<file path="config.mk">
export PLATFORM = ihp-sg13g2
export DESIGN_NAME = uart_transceiver
export DESIGN_NICKNAME = d
export VERILOG_FILES = /design/src/rtl/uart_transceiver.sv
export SDC_FILE = /design/constraint.sdc
export NUM_CORES = 1
export LEC_CHECK = 0
export ABC_AREA = 1
export BUFFER_PORTS_ARGS = -buffer_cell sg13g2_buf_2
export CAP_MARGIN = 25
export CORE_MARGIN = 18
export CORE_UTILIZATION = 45
export CTS_BUF_LIST = sg13g2_buf_4 sg13g2_buf_8
export CTS_CLUSTER_SIZE = 8
export DETAILED_ROUTE_END_ITERATION = 16
export GPL_ROUTABILITY_DRIVEN = 0
export RECOVER_POWER = 25
export SLEW_MARGIN = 20
export SYNTH_ARGS = -nofsm -noshare
export SYNTH_HDL_FRONTEND = slang
export SYNTH_SLANG_ARGS = --single-unit
</file>
<file path="constraint.sdc">
create_clock -name clk -period 1.64 [get_ports clk]
set_input_delay 0.082 -clock clk [delete_from_list [all_inputs] [get_ports clk]]
set_output_delay 0.082 -clock clk [all_outputs]
set_load 0.02 [all_outputs]
</file>
<file path="src/rtl/uart_transceiver.sv">
// Full-duplex 8N1 UART: registered TX serializer and a synchronized RX
// deserializer that feeds a show-ahead FIFO with sticky overrun/framing flags.
module uart_transceiver #(
  parameter int unsigned CLKS_PER_BIT = 868,
  parameter int unsigned RX_DEPTH     = 4
) (
  input  logic       clk,
  input  logic       rst,
  input  logic [7:0] tx_data,
  input  logic       tx_we,
  output logic       tx_busy,
  output logic [7:0] rx_data,
  output logic       rx_valid,
  input  logic       rx_re,
  input  logic       err_clr,
  output logic       rx_overrun,
  output logic       rx_frame_err,
  input  logic       uart_rxd,
  output logic       uart_txd
);

  localparam int unsigned CW = $clog2(CLKS_PER_BIT);
  localparam int unsigned AW = $clog2(RX_DEPTH);
  localparam int unsigned PW = AW + 1;

  localparam logic [CW-1:0] BIT_LAST  = CW'(CLKS_PER_BIT - 1);
  localparam logic [CW-1:0] HALF_LAST = CW'(CLKS_PER_BIT / 2 - 1);

  localparam logic [1:0] S_IDLE  = 2'd0;
  localparam logic [1:0] S_START = 2'd1;
  localparam logic [1:0] S_DATA  = 2'd2;
  localparam logic [1:0] S_STOP  = 2'd3;

  logic [1:0]    tx_state_q, tx_state_d;
  logic [CW-1:0] tx_cnt_q, tx_cnt_d;
  logic [2:0]    tx_bit_q, tx_bit_d;
  logic [7:0]    tx_shift_q, tx_shift_d;
  logic          txd_q, txd_d;

  logic          sync1_q, sync1_d;
  logic          sync2_q, sync2_d;
  logic          rxd_prev_q, rxd_prev_d;
  logic [1:0]    rx_state_q, rx_state_d;
  logic [CW-1:0] rx_cnt_q, rx_cnt_d;
  logic [2:0]    rx_bit_q, rx_bit_d;
  logic [7:0]    rx_shift_q, rx_shift_d;
  logic          rx_push, rx_frame_set;

  logic [7:0]    mem_q [RX_DEPTH];
  logic [7:0]    mem_d [RX_DEPTH];
  logic [PW-1:0] wr_q, wr_d;
  logic [PW-1:0] rd_q, rd_d;
  logic          ovr_q, ovr_d;
  logic          fe_q, fe_d;
  logic          fifo_empty, fifo_full, do_pop, do_push, ovr_set;

  // TX: txd_d carries the level of the bit being entered so the line is a flop.
  always_comb begin
    tx_state_d = tx_state_q;
    tx_cnt_d   = tx_cnt_q;
    tx_bit_d   = tx_bit_q;
    tx_shift_d = tx_shift_q;
    txd_d      = txd_q;
    case (tx_state_q)
      S_IDLE: begin
        if (tx_we) begin
          tx_shift_d = tx_data;
          tx_cnt_d   = '0;
          tx_state_d = S_START;
          txd_d      = 1'b0;
        end
      end
      S_START: begin
        if (tx_cnt_q == BIT_LAST) begin
          tx_cnt_d   = '0;
          tx_bit_d   = '0;
          tx_state_d = S_DATA;
          txd_d      = tx_shift_q[0];
        end else begin
          tx_cnt_d = tx_cnt_q + CW'(1);
        end
      end
      S_DATA: begin
        if (tx_cnt_q == BIT_LAST) begin
          tx_cnt_d = '0;
          if (tx_bit_q == 3'd7) begin
            tx_state_d = S_STOP;
            txd_d      = 1'b1;
          end else begin
            tx_bit_d   = tx_bit_q + 3'd1;
            tx_shift_d = {1'b0, tx_shift_q[7:1]};
            txd_d      = tx_shift_q[1];
          end
        end else begin
          tx_cnt_d = tx_cnt_q + CW'(1);
        end
      end
      default: begin
        if (tx_cnt_q == BIT_LAST) begin
          tx_cnt_d   = '0;
          tx_state_d = S_IDLE;
        end else begin
          tx_cnt_d = tx_cnt_q + CW'(1);
        end
      end
    endcase
  end

  // RX: only a synchronized 1->0 edge arms the receiver, so a stuck-low line stays idle.
  always_comb begin
    sync1_d      = uart_rxd;
    sync2_d      = sync1_q;
    rxd_prev_d   = sync2_q;
    rx_state_d   = rx_state_q;
    rx_cnt_d     = rx_cnt_q;
    rx_bit_d     = rx_bit_q;
    rx_shift_d   = rx_shift_q;
    rx_push      = 1'b0;
    rx_frame_set = 1'b0;
    case (rx_state_q)
      S_IDLE: begin
        if (rxd_prev_q && !sync2_q) begin
          rx_cnt_d   = '0;
          rx_state_d = S_START;
        end
      end
      S_START: begin
        if (rx_cnt_q == HALF_LAST) begin
          rx_cnt_d   = '0;
          rx_bit_d   = '0;
          rx_state_d = sync2_q ? S_IDLE : S_DATA;
        end else begin
          rx_cnt_d = rx_cnt_q + CW'(1);
        end
      end
      S_DATA: begin
        if (rx_cnt_q == BIT_LAST) begin
          rx_cnt_d   = '0;
          rx_shift_d = {sync2_q, rx_shift_q[7:1]};
          if (rx_bit_q == 3'd7) rx_state_d = S_STOP;
          else                  rx_bit_d   = rx_bit_q + 3'd1;
        end else begin
          rx_cnt_d = rx_cnt_q + CW'(1);
        end
      end
      default: begin
        if (rx_cnt_q == BIT_LAST) begin
          rx_cnt_d     = '0;
          rx_state_d   = S_IDLE;
          rx_push      = sync2_q;
          rx_frame_set = !sync2_q;
        end else begin
          rx_cnt_d = rx_cnt_q + CW'(1);
        end
      end
    endcase
  end

  // A pop in the same cycle frees the slot, so push-while-full is only an overrun without one.
  always_comb begin
    fifo_empty = (wr_q == rd_q);
    fifo_full  = (wr_q[PW-1] != rd_q[PW-1]) && (wr_q[AW-1:0] == rd_q[AW-1:0]);
    do_pop     = rx_re && !fifo_empty;
    do_push    = rx_push && (!fifo_full || do_pop);
    ovr_set    = rx_push && fifo_full && !do_pop;
    mem_d      = mem_q;
    if (do_push) mem_d[wr_q[AW-1:0]] = rx_shift_q;
    wr_d  = wr_q + PW'(do_push);
    rd_d  = rd_q + PW'(do_pop);
    ovr_d = ovr_set      ? 1'b1 : (err_clr ? 1'b0 : ovr_q);
    fe_d  = rx_frame_set ? 1'b1 : (err_clr ? 1'b0 : fe_q);
  end

  always_ff @(posedge clk or negedge rst) begin
    if (!rst) begin
      tx_state_q <= S_IDLE;
      tx_cnt_q   <= '0;
      tx_bit_q   <= '0;
      tx_shift_q <= '0;
      txd_q      <= 1'b1;
      sync1_q    <= 1'b1;
      sync2_q    <= 1'b1;
      rxd_prev_q <= 1'b1;
      rx_state_q <= S_IDLE;
      rx_cnt_q   <= '0;
      rx_bit_q   <= '0;
      rx_shift_q <= '0;
      mem_q      <= '{default: '0};
      wr_q       <= '0;
      rd_q       <= '0;
      ovr_q      <= 1'b0;
      fe_q       <= 1'b0;
    end else begin
      tx_state_q <= tx_state_d;
      tx_cnt_q   <= tx_cnt_d;
      tx_bit_q   <= tx_bit_d;
      tx_shift_q <= tx_shift_d;
      txd_q      <= txd_d;
      sync1_q    <= sync1_d;
      sync2_q    <= sync2_d;
      rxd_prev_q <= rxd_prev_d;
      rx_state_q <= rx_state_d;
      rx_cnt_q   <= rx_cnt_d;
      rx_bit_q   <= rx_bit_d;
      rx_shift_q <= rx_shift_d;
      mem_q      <= mem_d;
      wr_q       <= wr_d;
      rd_q       <= rd_d;
      ovr_q      <= ovr_d;
      fe_q       <= fe_d;
    end
  end

  assign tx_busy      = (tx_state_q != S_IDLE);
  assign uart_txd     = txd_q;
  assign rx_valid     = !fifo_empty;
  assign rx_data      = fifo_empty ? 8'h00 : mem_q[rd_q[AW-1:0]];
  assign rx_overrun   = ovr_q;
  assign rx_frame_err = fe_q;

endmodule

</file>
==> results of run 1 <==
[kinds of logic (layout without fill, tap and decap cells)]
| group | count (synthesis) | count (layout) | synth area share (%) |
|---|---|---|---|
| AND/OR/NAND/NOR | 264 | 264 | 26.1 |
| flip-flops | 90 | 90 | 53.3 |
| AO/OA/AOI/OAI | 79 | 79 | 8.72 |
| buffers and inverters | 69 | 147 | 6.51 |
| multiplexers | 15 | 15 | 3.29 |
| XOR/XNOR | 12 | 12 | 2.10 |
[per-stage QoR]
| step | setup slack (ns) | instances |
|---|---|---|
| floorplan | 0.564 | 529 |
| global placement | 0.310 | 574 |
| detailed placement | 0.236 | 574 |
| CTS | 0.0323 | 605 |
| global route | 0.0343 | 607 |
| finish | 0.190 | 607 |
[synthesized netlist by cell type]
cell type	instances	area, sq um
a22oi_1	3	32.5
o21ai_1	42	381
nand2_2	7	76.2
nand4_1	2	21.8
nand2b_2	1	14.5
nor2_2	5	54.4
and2_1	2	18.1
buf_1	6	43.5
inv_1	47	256
inv_2	3	21.8
inv_4	1	10.9
nor2b_1	3	27.2
nor3_2	4	65.3
nor3_1	10	90.7
nand3b_1	2	25.4
nand3_1	50	454
a21oi_1	34	308
mux2_1	15	272
buf_4	2	29.0
buf_8	6	142
nor2b_2	1	12.7
nand2b_1	10	90.7
nor2_1	47	341
nand2_1	120	871
dfrbpq_1	90	4410
xnor2_1	12	174
buf_2	4	36.3
[worst min path at each step]
stage	to	slack, ns	cells past startpoint
CTS	tx_shift_q[3]$_DFFE_PN0P_	0.001	4
global route	tx_shift_q[2]$_DFFE_PN0P_	0.02	4
finish	tx_shift_q[3]$_DFFE_PN0P_	0.01	4
global placement	rxd_prev_d$_DFF_PN1_	0.19	0
detailed placement	rxd_prev_d$_DFF_PN1_	0.19	0
floorplan	sync1_q$_DFF_PN1_	0.13	1
[layout make-up]
type                            count  area, sq um
Clock buffer                       17          392
Clock inverter                      6         32.7
Fill cell                        1036         8770
Inverter                           51          288
Multi-Input combinational cell    370         3330
Sequential cell                    90         4410
Timing Repair Buffer               73          682
[metal layers]
| metal | up-vias | track usage (%) | share of wire [%] | wire (um) |
|---|---|---|---|---|
| Metal1 | 1941 | - | - | - |
| Metal2 | 1604 | 16.3 | 53 | 6960 |
| Metal3 | 63 | 10.5 | 44 | 5790 |
| Metal4 | 0 | 0.0464 | 2.4 | 316 |
| Metal5 | - | 0 | 0 | 0 |
[repair_timing]
item,CTS,global route
hold buffers,8,2
resized for setup,1,2
endpoints found under the hold margin,9,2
setup endpoints to repair,4,4
[report_power, final]
part / internal, mW / switching, mW / total [mW]
combinational: 0.488 / 0.830 / 1.32
sequential: 3.41 / 0.161 / 3.57
clock: 0.746 / 0.551 / 1.30
total: 4.64 / 1.54 / 6.19
[registers in the layout, summed over array words and instances, names as in the netlist, 2 cells and up]
register    flops
rx_shift_q      8
tx_cnt_q       10
rd_q            3
tx_bit_q        3
wr_q            3
rx_state_q      2
tx_state_q      2
rx_bit_q        3
mem_q          32
rx_cnt_q       10
tx_shift_q      8
[worst reg2reg max path: stages, from the launching register on]
cell and delay (ns):
dfrbpq_1 0.23, nor3_2 0.13, nand2_2 0.08, nor2_2 0.12, nand2b_2 0.11, nor3_2 0.25, nand2_2 0.27, nand2_1 0.07
nand2_1 0.06
==> impl_metrics.toml, run 1 <==
[final_layout]
design_area_sq_um = 9140
antenna-diode-count = 0
final_common_cell = "nand2_1"
final_cell_mix = "nand2_1 (120), dfrbpq_1 (90), inv_1 (53)"
drive_gt1_share_pct = 10.7
syn_to_final_growth_pct = 10.3
final_core_util_pct = 51.0
final_nets = 617

[routing]
drc = 0
drt.antenna.violating_nets = 0
drt-total-wl_mm = 13.1
drt-initial-drc-count = 155
wl_per_cell_um = 21.5
dr.pass1.iters = 4
drt-vias-per-instance = 5.94
vias = 3608

[clock_network]
path_clk_slew_ns = 0.03
cts_max_level = 4
postCtsSetupBuffers = 0
cts_buffers = 17
cts_sinks = 90
clockRootBuffer = "buf_4"
tritoncts = "done"
clkLatencyLatePin_ns = 0.33
ctsLongestPathBuffers = 2

[critical_path]
regToRegEndpoint = "mem_q[22]$_DFFE_PN0P_"
critical_path_class = "reg -> out"
r2r-start = "rx_cnt_q[7]$_DFFE_PN0P_"
crit_family = "buffers and inverters"
regToRegSetupSlack_ns = 0.20
cpMaxStageDelayCell = "dfrbpq_1"
crit_path_end_kind = "output pin"
cp.required_ns = 1.56
cpMostUsedCell = "buf_2"
cp.depth = 7
worstPathArrival_ns = 1.37
crit_buf_inv = 4
startpoint = "rd_q[0]$_DFF_PN0_"
startpoint_type = "flip-flop"
reg2regPathDepth = 8
worst_path_largest_cell_delay_ns = 0.20
crit_fanout = 8
path_cells = "buf_2 > buf_2 > buf_2 > mux2_1 > a21oi_1 > nor2_1 > buf_2"
crit_path_end = "rx_data[3]"

[min_path]
hold_class = "in -> reg"
hp-start = "tx_data[3]"

[pwr]
p_per_area_nw_per_um2 = 677
p_leak_nw = 590
peakVddDrop_mv = 8.08
p_total_mw = 6.19

[sta]
fmaxAchievable_mhz = 690
grt_setup_unrepaired = "no"
fin_hold_ws_ns = 0.0143
finalSetupTns_ns = 0
drv_fanout = 1
hold_violations = 0
slew_viol_final = 0
worst_clock_skew_ns = 0.00366
slew_headroom_pct = 85.3
setup_viol_count_final = 0
fin_crit_sh_pct = 88.4
worst_pin_slew_ns = 0.368
min_period_ns = 1.45

[die]
coreArea_sq_um = 17900
dieArea_sq_um = 29500
start_util_pct = 46.2
die_w_um = 172
num_io_pins = 27
fp.dieH_um = 172
rows = 35
taps = 0

[global_routing]
grt_start_max_net_pins = 17
grt_use_total_pct = 6.56
grt_antenna_before_repair = 0
overflow = 0
grt_pass1_wl_mm = 22.4
grt_pass1_vias = 3807

[logic_synthesis]
synth_cells = 529
ys_seq_elements = 90
synth_area_sq_um = 8280
ys_warn_count = 1
syn_nets = 543
ys_types = 27
syn_avg_cell_area_sq_um = 15.7
synth-seq-area-share_pct = 53.3

[status]
outcome = "complete, but fails checks"
violations = "max-fanout violations"

[run]
drv_cap = 0

[placed_design]
port_buffers = 26
dpl_cell_area_sq_um = 8550
dp_hpwl_mm = 10.0
(Power assumes the default switching activity.)
==> run 2: changes to the inputs <==
- clock period: 1.64 -> 1.75 ns (I/O delays scaled with it)
==> run 2 against run 1 <==
The flow still finishes with violations (max-fanout violations). Die area is the same. Clock skew shrank 0.00061 ns. Core utilization shrank 0.34 points. Sequential cell count is the same. Clock power shrank 7%. Combinational power shrank 8%. Worst setup slack gained 0.14 ns. Design area shrank 0.68%. Largest power group unchanged. Global-route usage shrank 0.34 points. Critical path type unchanged. Critical endpoint is now rx_data[5]. Routed wire length shrank 3.2%.
==> impl_metrics.toml, run 2 (synthesis results as in run 1) <==
[final_layout]
drive_gt1_share_pct = 10.1
final_nets = 614
final_cell_mix = "nand2_1 (120), dfrbpq_1 (90), inv_1 (53)"
final_common_cell = "nand2_1"
antenna-diode-count = 0
regMostFlops = "mem_q"
reg_top3 = "mem_q: 32 flops, rx_cnt_q: 10 flops, tx_cnt_q: 10 flops"
largest_reg_flops = 32
syn_to_final_growth_pct = 9.60

[critical_path]
reg2regPathDepth = 9
startpoint_type = "flip-flop"
worstPathArrival_ns = 1.33
crit_path_end_kind = "output pin"
cpMaxStageDelayCell = "dfrbpq_1"
worst_path_largest_cell_delay_ns = 0.30
startpoint = "rd_q[0]$_DFF_PN0_"
r2r-start = "rx_cnt_q[7]$_DFFE_PN0P_"
critical_path_class = "reg -> out"
path_cells = "xnor2_1 > nand3_1 > inv_1 > nor2_1 > buf_2"
regToRegSetupSlack_ns = 0.34
crit_path_end = "rx_data[5]"
crit_fanout = 8
regToRegEndpoint = "mem_q[22]$_DFFE_PN0P_"
cp.required_ns = 1.66

[min_path]
hold_class = "in -> reg"

[clock_network]
cts_buffers = 17
post_cts_resized = 0
cts_sinks = 90
cts_max_level = 4
clockRootBuffer = "buf_4"
path_clk_slew_ns = 0.03
ctsLongestPathBuffers = 2
clkLatencyLatePin_ns = 0.33
tritoncts = "done"

[sta]
slew_headroom_pct = 85.2
hold_violations = 0
drv_fanout = 1
fin_crit_sh_pct = 81.3
grt_setup_unrepaired = "no"
slew_viol_final = 0
worst_clock_skew_ns = 0.00305
worst_pin_slew_ns = 0.371
fin_hold_ws_ns = 0.0161
fmaxAchievable_mhz = 703
min_period_ns = 1.42
finalSetupTns_ns = 0
setup_viol_count_final = 0

[placed_design]
port_buffers = 26
dp_hpwl_mm = 9.57

[global_routing]
grt_pass1_wl_mm = 21.6
grt_use_total_pct = 6.22
grt_antenna_before_repair = 0
overflow = 0
grt_start_max_net_pins = 17
grt_pass1_vias = 3757

[routing]
vias = 3646
wl_per_cell_um = 20.9
drt-vias-per-instance = 6.04
dr.pass1.iters = 4
drc = 0
drt.antenna.violating_nets = 0
drt-initial-drc-count = 208
drt-total-wl_mm = 12.6

[pwr]
p_per_area_nw_per_um2 = 637
peakVddDrop_mv = 8.78
p_leak_nw = 593

[die]
taps = 0
fp.dieH_um = 172
num_io_pins = 27
dieArea_sq_um = 29500
rows = 35
die_w_um = 172
coreArea_sq_um = 17900
start_util_pct = 46.2

[status]
outcome = "complete, but fails checks"
violations = "max-fanout violations"

[run]
drv_cap = 0
## run 2: cell count changes in the layout (fill, tap and decap cells not counted), sizes merged
cell and delta:
dlygate4sd3 -2, buf -1
## run 2: routing by layer
layer	part of all wire [%]	track usage [%]	routed length [um]
Metal2	52	14.9	6520
Metal3	47	10.4	5970
Metal4	1.3	0.0774	161
Metal5	0	0	0
## run 2: power breakdown
part | internal, mW | total (mW) | switching (mW)
Clock | 0.699 | 1.21 | 0.511
Combinational | 0.444 | 1.21 | 0.770
Sequential | 3.19 | 3.36 | 0.162
Total | 4.34 | 5.78 | 1.44
## run 2: worst min-delay path by stage
stage | from | to | depth (start not counted)
floorplan | uart_rxd | sync1_q$_DFF_PN1_ | 1
global placement | sync1_q$_DFF_PN1_ | rxd_prev_d$_DFF_PN1_ | 0
detailed placement | sync1_q$_DFF_PN1_ | rxd_prev_d$_DFF_PN1_ | 0
CTS | tx_data[3] | tx_shift_q[3]$_DFFE_PN0P_ | 4
global route | tx_data[1] | tx_shift_q[1]$_DFFE_PN0P_ | 4
finish | tx_data[3] | tx_shift_q[3]$_DFFE_PN0P_ | 4
## run 2: layout make-up
class / count / area (sq um)
Fill cell: 1039 / 8830
Sequential cell: 90 / 4410
Multi-Input combinational cell: 370 / 3330
Timing Repair Buffer: 70 / 621
Clock buffer: 17 / 392
Inverter: 51 / 288
Clock inverter: 6 / 32.7
## run 2: worst max-delay path, delay by kind of cell (launching register included)
| kind | cells | cell delay [ns] |
|---|---|---|
| buffers and inverters | 2 | 0.31 |
| flip-flops | 1 | 0.30 |
| XOR/XNOR | 1 | 0.15 |
| AND/OR/NAND/NOR | 2 | 0.24 |
## run 2: repair_timing
item | 4_1_cts | 5_1_grt
setup buffers | 0 | 0
hold buffers | 8 | 0
endpoints found under the hold margin | 9 | 0
## run 2: stage by stage
step           cell area [sq um]  setup slack (ns)  power [mW]  util (%)  instances
3_3_place_gp                8530             0.418        4.56      47.6        573
3_5_place_dp                8530             0.337        4.60      47.6        573
4_1_cts                     9080             0.292        5.82      50.7        604
2_1_floorplan               8280             0.674        4.25         -        529
6_report                    9070             0.328        5.78      50.7        604
5_1_grt                     9070             0.179        6.08      50.7        604
==> run 3: changes to the inputs <==
- ABC_AREA: 1 -> 0
- PLACE_DENSITY: default -> 0.66
- clock period: 1.75 -> 1.3 ns (I/O delays scaled with it)
==> run 3 against run 2 <==
Via count down 16%. Largest power group unchanged. Critical path type is now reg -> reg. The run still ends with max-fanout violations unresolved. First-iteration DRC count decreased by 7.7%. Clock skew barely moved. Global-route usage decreased by 0.17 points. Design area grew 2.2%. Critical path depth rose by 2.
==> impl_metrics.toml, run 3 <==
[critical_path]
cp.required_ns = 1.52
regToRegEndpoint = "mem_q[5]$_DFFE_PN0P_"
worstPathArrival_ns = 1.49
reg2regPathDepth = 7
r2r-start = "rx_cnt_q[3]$_DFFE_PN0P_"
regToRegSetupSlack_ns = 0.02
startpoint_type = "flip-flop"
critical_path_class = "reg -> reg"
crit_fanout = 5
crit_path_end_kind = "flip-flop"

[sta]
worst_clock_skew_ns = 0.00354
setup_viol_count_final = 0
slew_viol_final = 0
fin_hold_ws_ns = 0.0423
worst_pin_slew_ns = 0.260
worst_slack_ns = 0.0240
grt_setup_unrepaired = "yes"
fmaxAchievable_mhz = 784
min_period_ns = 1.28
slew_headroom_pct = 89.6
fin_crit_sh_pct = 98.2
hold_violations = 0
drv_fanout = 1
finalSetupTns_ns = 0

[pwr]
p_leak_nw = 546
p_per_area_nw_per_um2 = 698
switching_share_pct = 17.1
p_sw_mw = 1.11
power_frac_comb_pct = 13.4
p_int_mw = 5.37
p_clk_share_pct = 25.0
seqPwrFrac_pct = 61.5
peakVddDrop_mv = 3.71

[die]
die_w_um = 169
num_io_pins = 27
fp.dieH_um = 169
start_util_pct = 46.9
rows = 34
dieArea_sq_um = 28600
coreArea_sq_um = 17000
taps = 0

[clock_network]
cts_sinks = 90
clkLatencyLatePin_ns = 0.33
cts_max_level = 4
path_clk_slew_ns = 0.03
ctsLongestPathBuffers = 2
clockRootBuffer = "buf_4"
tritoncts = "done"
cts_buffers = 17

[logic_synthesis]
synth-seq-area-share_pct = 55.3
ys_types = 32
synth_area_sq_um = 7980
synthFlopType = "dfrbpq_1"
synth.most_common_cell = "dfrbpq_1"
ys_seq_elements = 90
synth_cells = 385
syn_avg_cell_area_sq_um = 20.7
synth_area_leader_cell = "dfrbpq_1"
ys_warn_count = 1
syn_nets = 399
synth_top_cell_area_share_pct = 55.3
synth_area_leaders = "dfrbpq_1 (55%), mux2_1 (13%), mux4_1 (3.8%), o21ai_1 (3.4%), nand2_1 (2.4%)"
ys_top_cells_by_count = "dfrbpq_1 (90), mux2_1 (55), o21ai_1 (30)"

[routing]
wl_per_cell_um = 24.8
drt-initial-drc-count = 192
drc = 0
drt.antenna.violating_nets = 0
drt-vias-per-instance = 6.27
vias = 3079
drt-total-wl_mm = 12.2
dr.pass1.iters = 4

[run]
drv_cap = 0

[global_routing]
grt_pass1_vias = 3272
grt_start_max_net_pins = 17
overflow = 0
grt_use_total_pct = 6.05
grt_pass1_wl_mm = 20.1
grt_antenna_before_repair = 0

[status]
outcome = "complete, but fails checks"
violations = "max-fanout violations"

[placed_design]
port_buffers = 26
place_inst = 452
place_worst_setup_slack_ns = 0.0294
dp_hpwl_mm = 8.98
dpl_cell_area_sq_um = 8520

[final_layout]
syn_to_final_growth_pct = 16.2
reg_top3 = "mem_q: 32 flops, rx_cnt_q: 10 flops, tx_cnt_q: 10 flops"
regMostFlops = "mem_q"
final_cell_mix = "dfrbpq_1 (88), mux2_1 (55), buf_1 (51)"
final_common_cell = "dfrbpq_1"
design_area_sq_um = 9270
drive_gt1_share_pct = 14.7
final_cell_count_no_fill = 491
final_nets = 501
largest_reg_flops = 32
antenna-diode-count = 0

[min_path]
hp-start = "tx_we"
holdPathEnd = "tx_cnt_q[0]$_DFFE_PN0P_"
hold_class = "in -> reg"
hold_depth = 3
run 3: cell types whose count changed after synthesis, sizes merged, moves of 8 or more:
| cell | previous run | this run |
|---|---|---|
| a21oi | 34 | 12 |
| inv | 51 | 17 |
| mux4 | 0 | 8 |
| nand2 | 127 | 26 |
| xor2 | 0 | 8 |
| mux2 | 15 | 55 |
| and2 | 2 | 12 |
| nor2 | 52 | 20 |
| nand3 | 50 | 13 |
| o21ai | 42 | 30 |
run 3: layout make-up:
class / count / area [sq um]
clock inverter: 6 / 32.7
clock buffer: 17 / 392
timing repair buffer: 107 / 1110
fill: 892 / 7750
inverter: 17 / 92.5
multi-input combinational: 254 / 3240
sequential: 90 / 4410
run 3: how the worst max path moves through the flow:
stage                     cells past startpoint                     to               startpoint
after floorplan                               7   mem_q[1]$_DFFE_PN0P_  rx_cnt_q[4]$_DFFE_PN0P_
after global placement                        6  mem_q[21]$_DFFE_PN0P_  rx_cnt_q[7]$_DFFE_PN0P_
after detailed placement                      6   mem_q[4]$_DFFE_PN0P_  rx_cnt_q[2]$_DFFE_PN0P_
after CTS                                     5             rx_data[5]        rd_q[1]$_DFF_PN0_
after global routing                          7   mem_q[4]$_DFFE_PN0P_  rx_cnt_q[3]$_DFFE_PN0P_
final                                         7   mem_q[5]$_DFFE_PN0P_  rx_cnt_q[3]$_DFFE_PN0P_
run 3: kinds of logic (layout without fill, tap and decap cells):
kind of cell              Yosys count  after routing  synth area share, %
AOI/OAI and AO/OA                  56             56                 7.03
buffers and inverters              41            147                 4.34
xor gates and xnor gates           16             16                 2.91
DFF                                90             90                 55.3
and+or+nand+nor                   119            119                 14.1
muxes                              63             63                 16.3
run 3: critical path, cell delays in order, from the launching register on:
cell      delay, ns
dfrbpq_1       0.18
nor2_2         0.06
nand4_1        0.09
buf_2          0.11
nor4_2         0.24
and3_2         0.23
buf_8          0.10
mux2_1         0.15
run 3: power by group through the flow:
stage	Sequential [mW]	Clock [mW]	Combinational [mW]
floorplan	3.99	0	0.662
global placement	4.02	0	0.801
detailed placement	4.02	0	0.811
CTS	3.98	1.66	0.839
global route	4.00	1.77	0.935
finish	3.99	1.62	0.870
run 3: metrics by stage:
stage | total power [mW] | utilization [%]
6_report | 6.48 | 54.5
5_1_grt | 6.70 | 54.5
4_1_cts | 6.48 | 53.7
3_5_place_dp | 4.83 | 50.1
3_3_place_gp | 4.82 | 50.1
2_1_floorplan | 4.66 | -
run 3: metal layers:
| metal | routed length, um | global-route usage (%) |
|---|---|---|
| Metal5 | 0 | 0 |
| Metal4 | 183 | 0 |
| Metal3 | 5480 | 9.42 |
| Metal2 | 6520 | 15.5 |
run 3: what timing repair did:
item | in CTS | in global routing
endpoints found under the hold margin | 15 | 0
hold buffers | 12 | 0
pin swaps | 0 | 9
setup buffers | 0 | 4
gates resized for setup | 3 | 19
setup endpoints to repair | 7 | 60
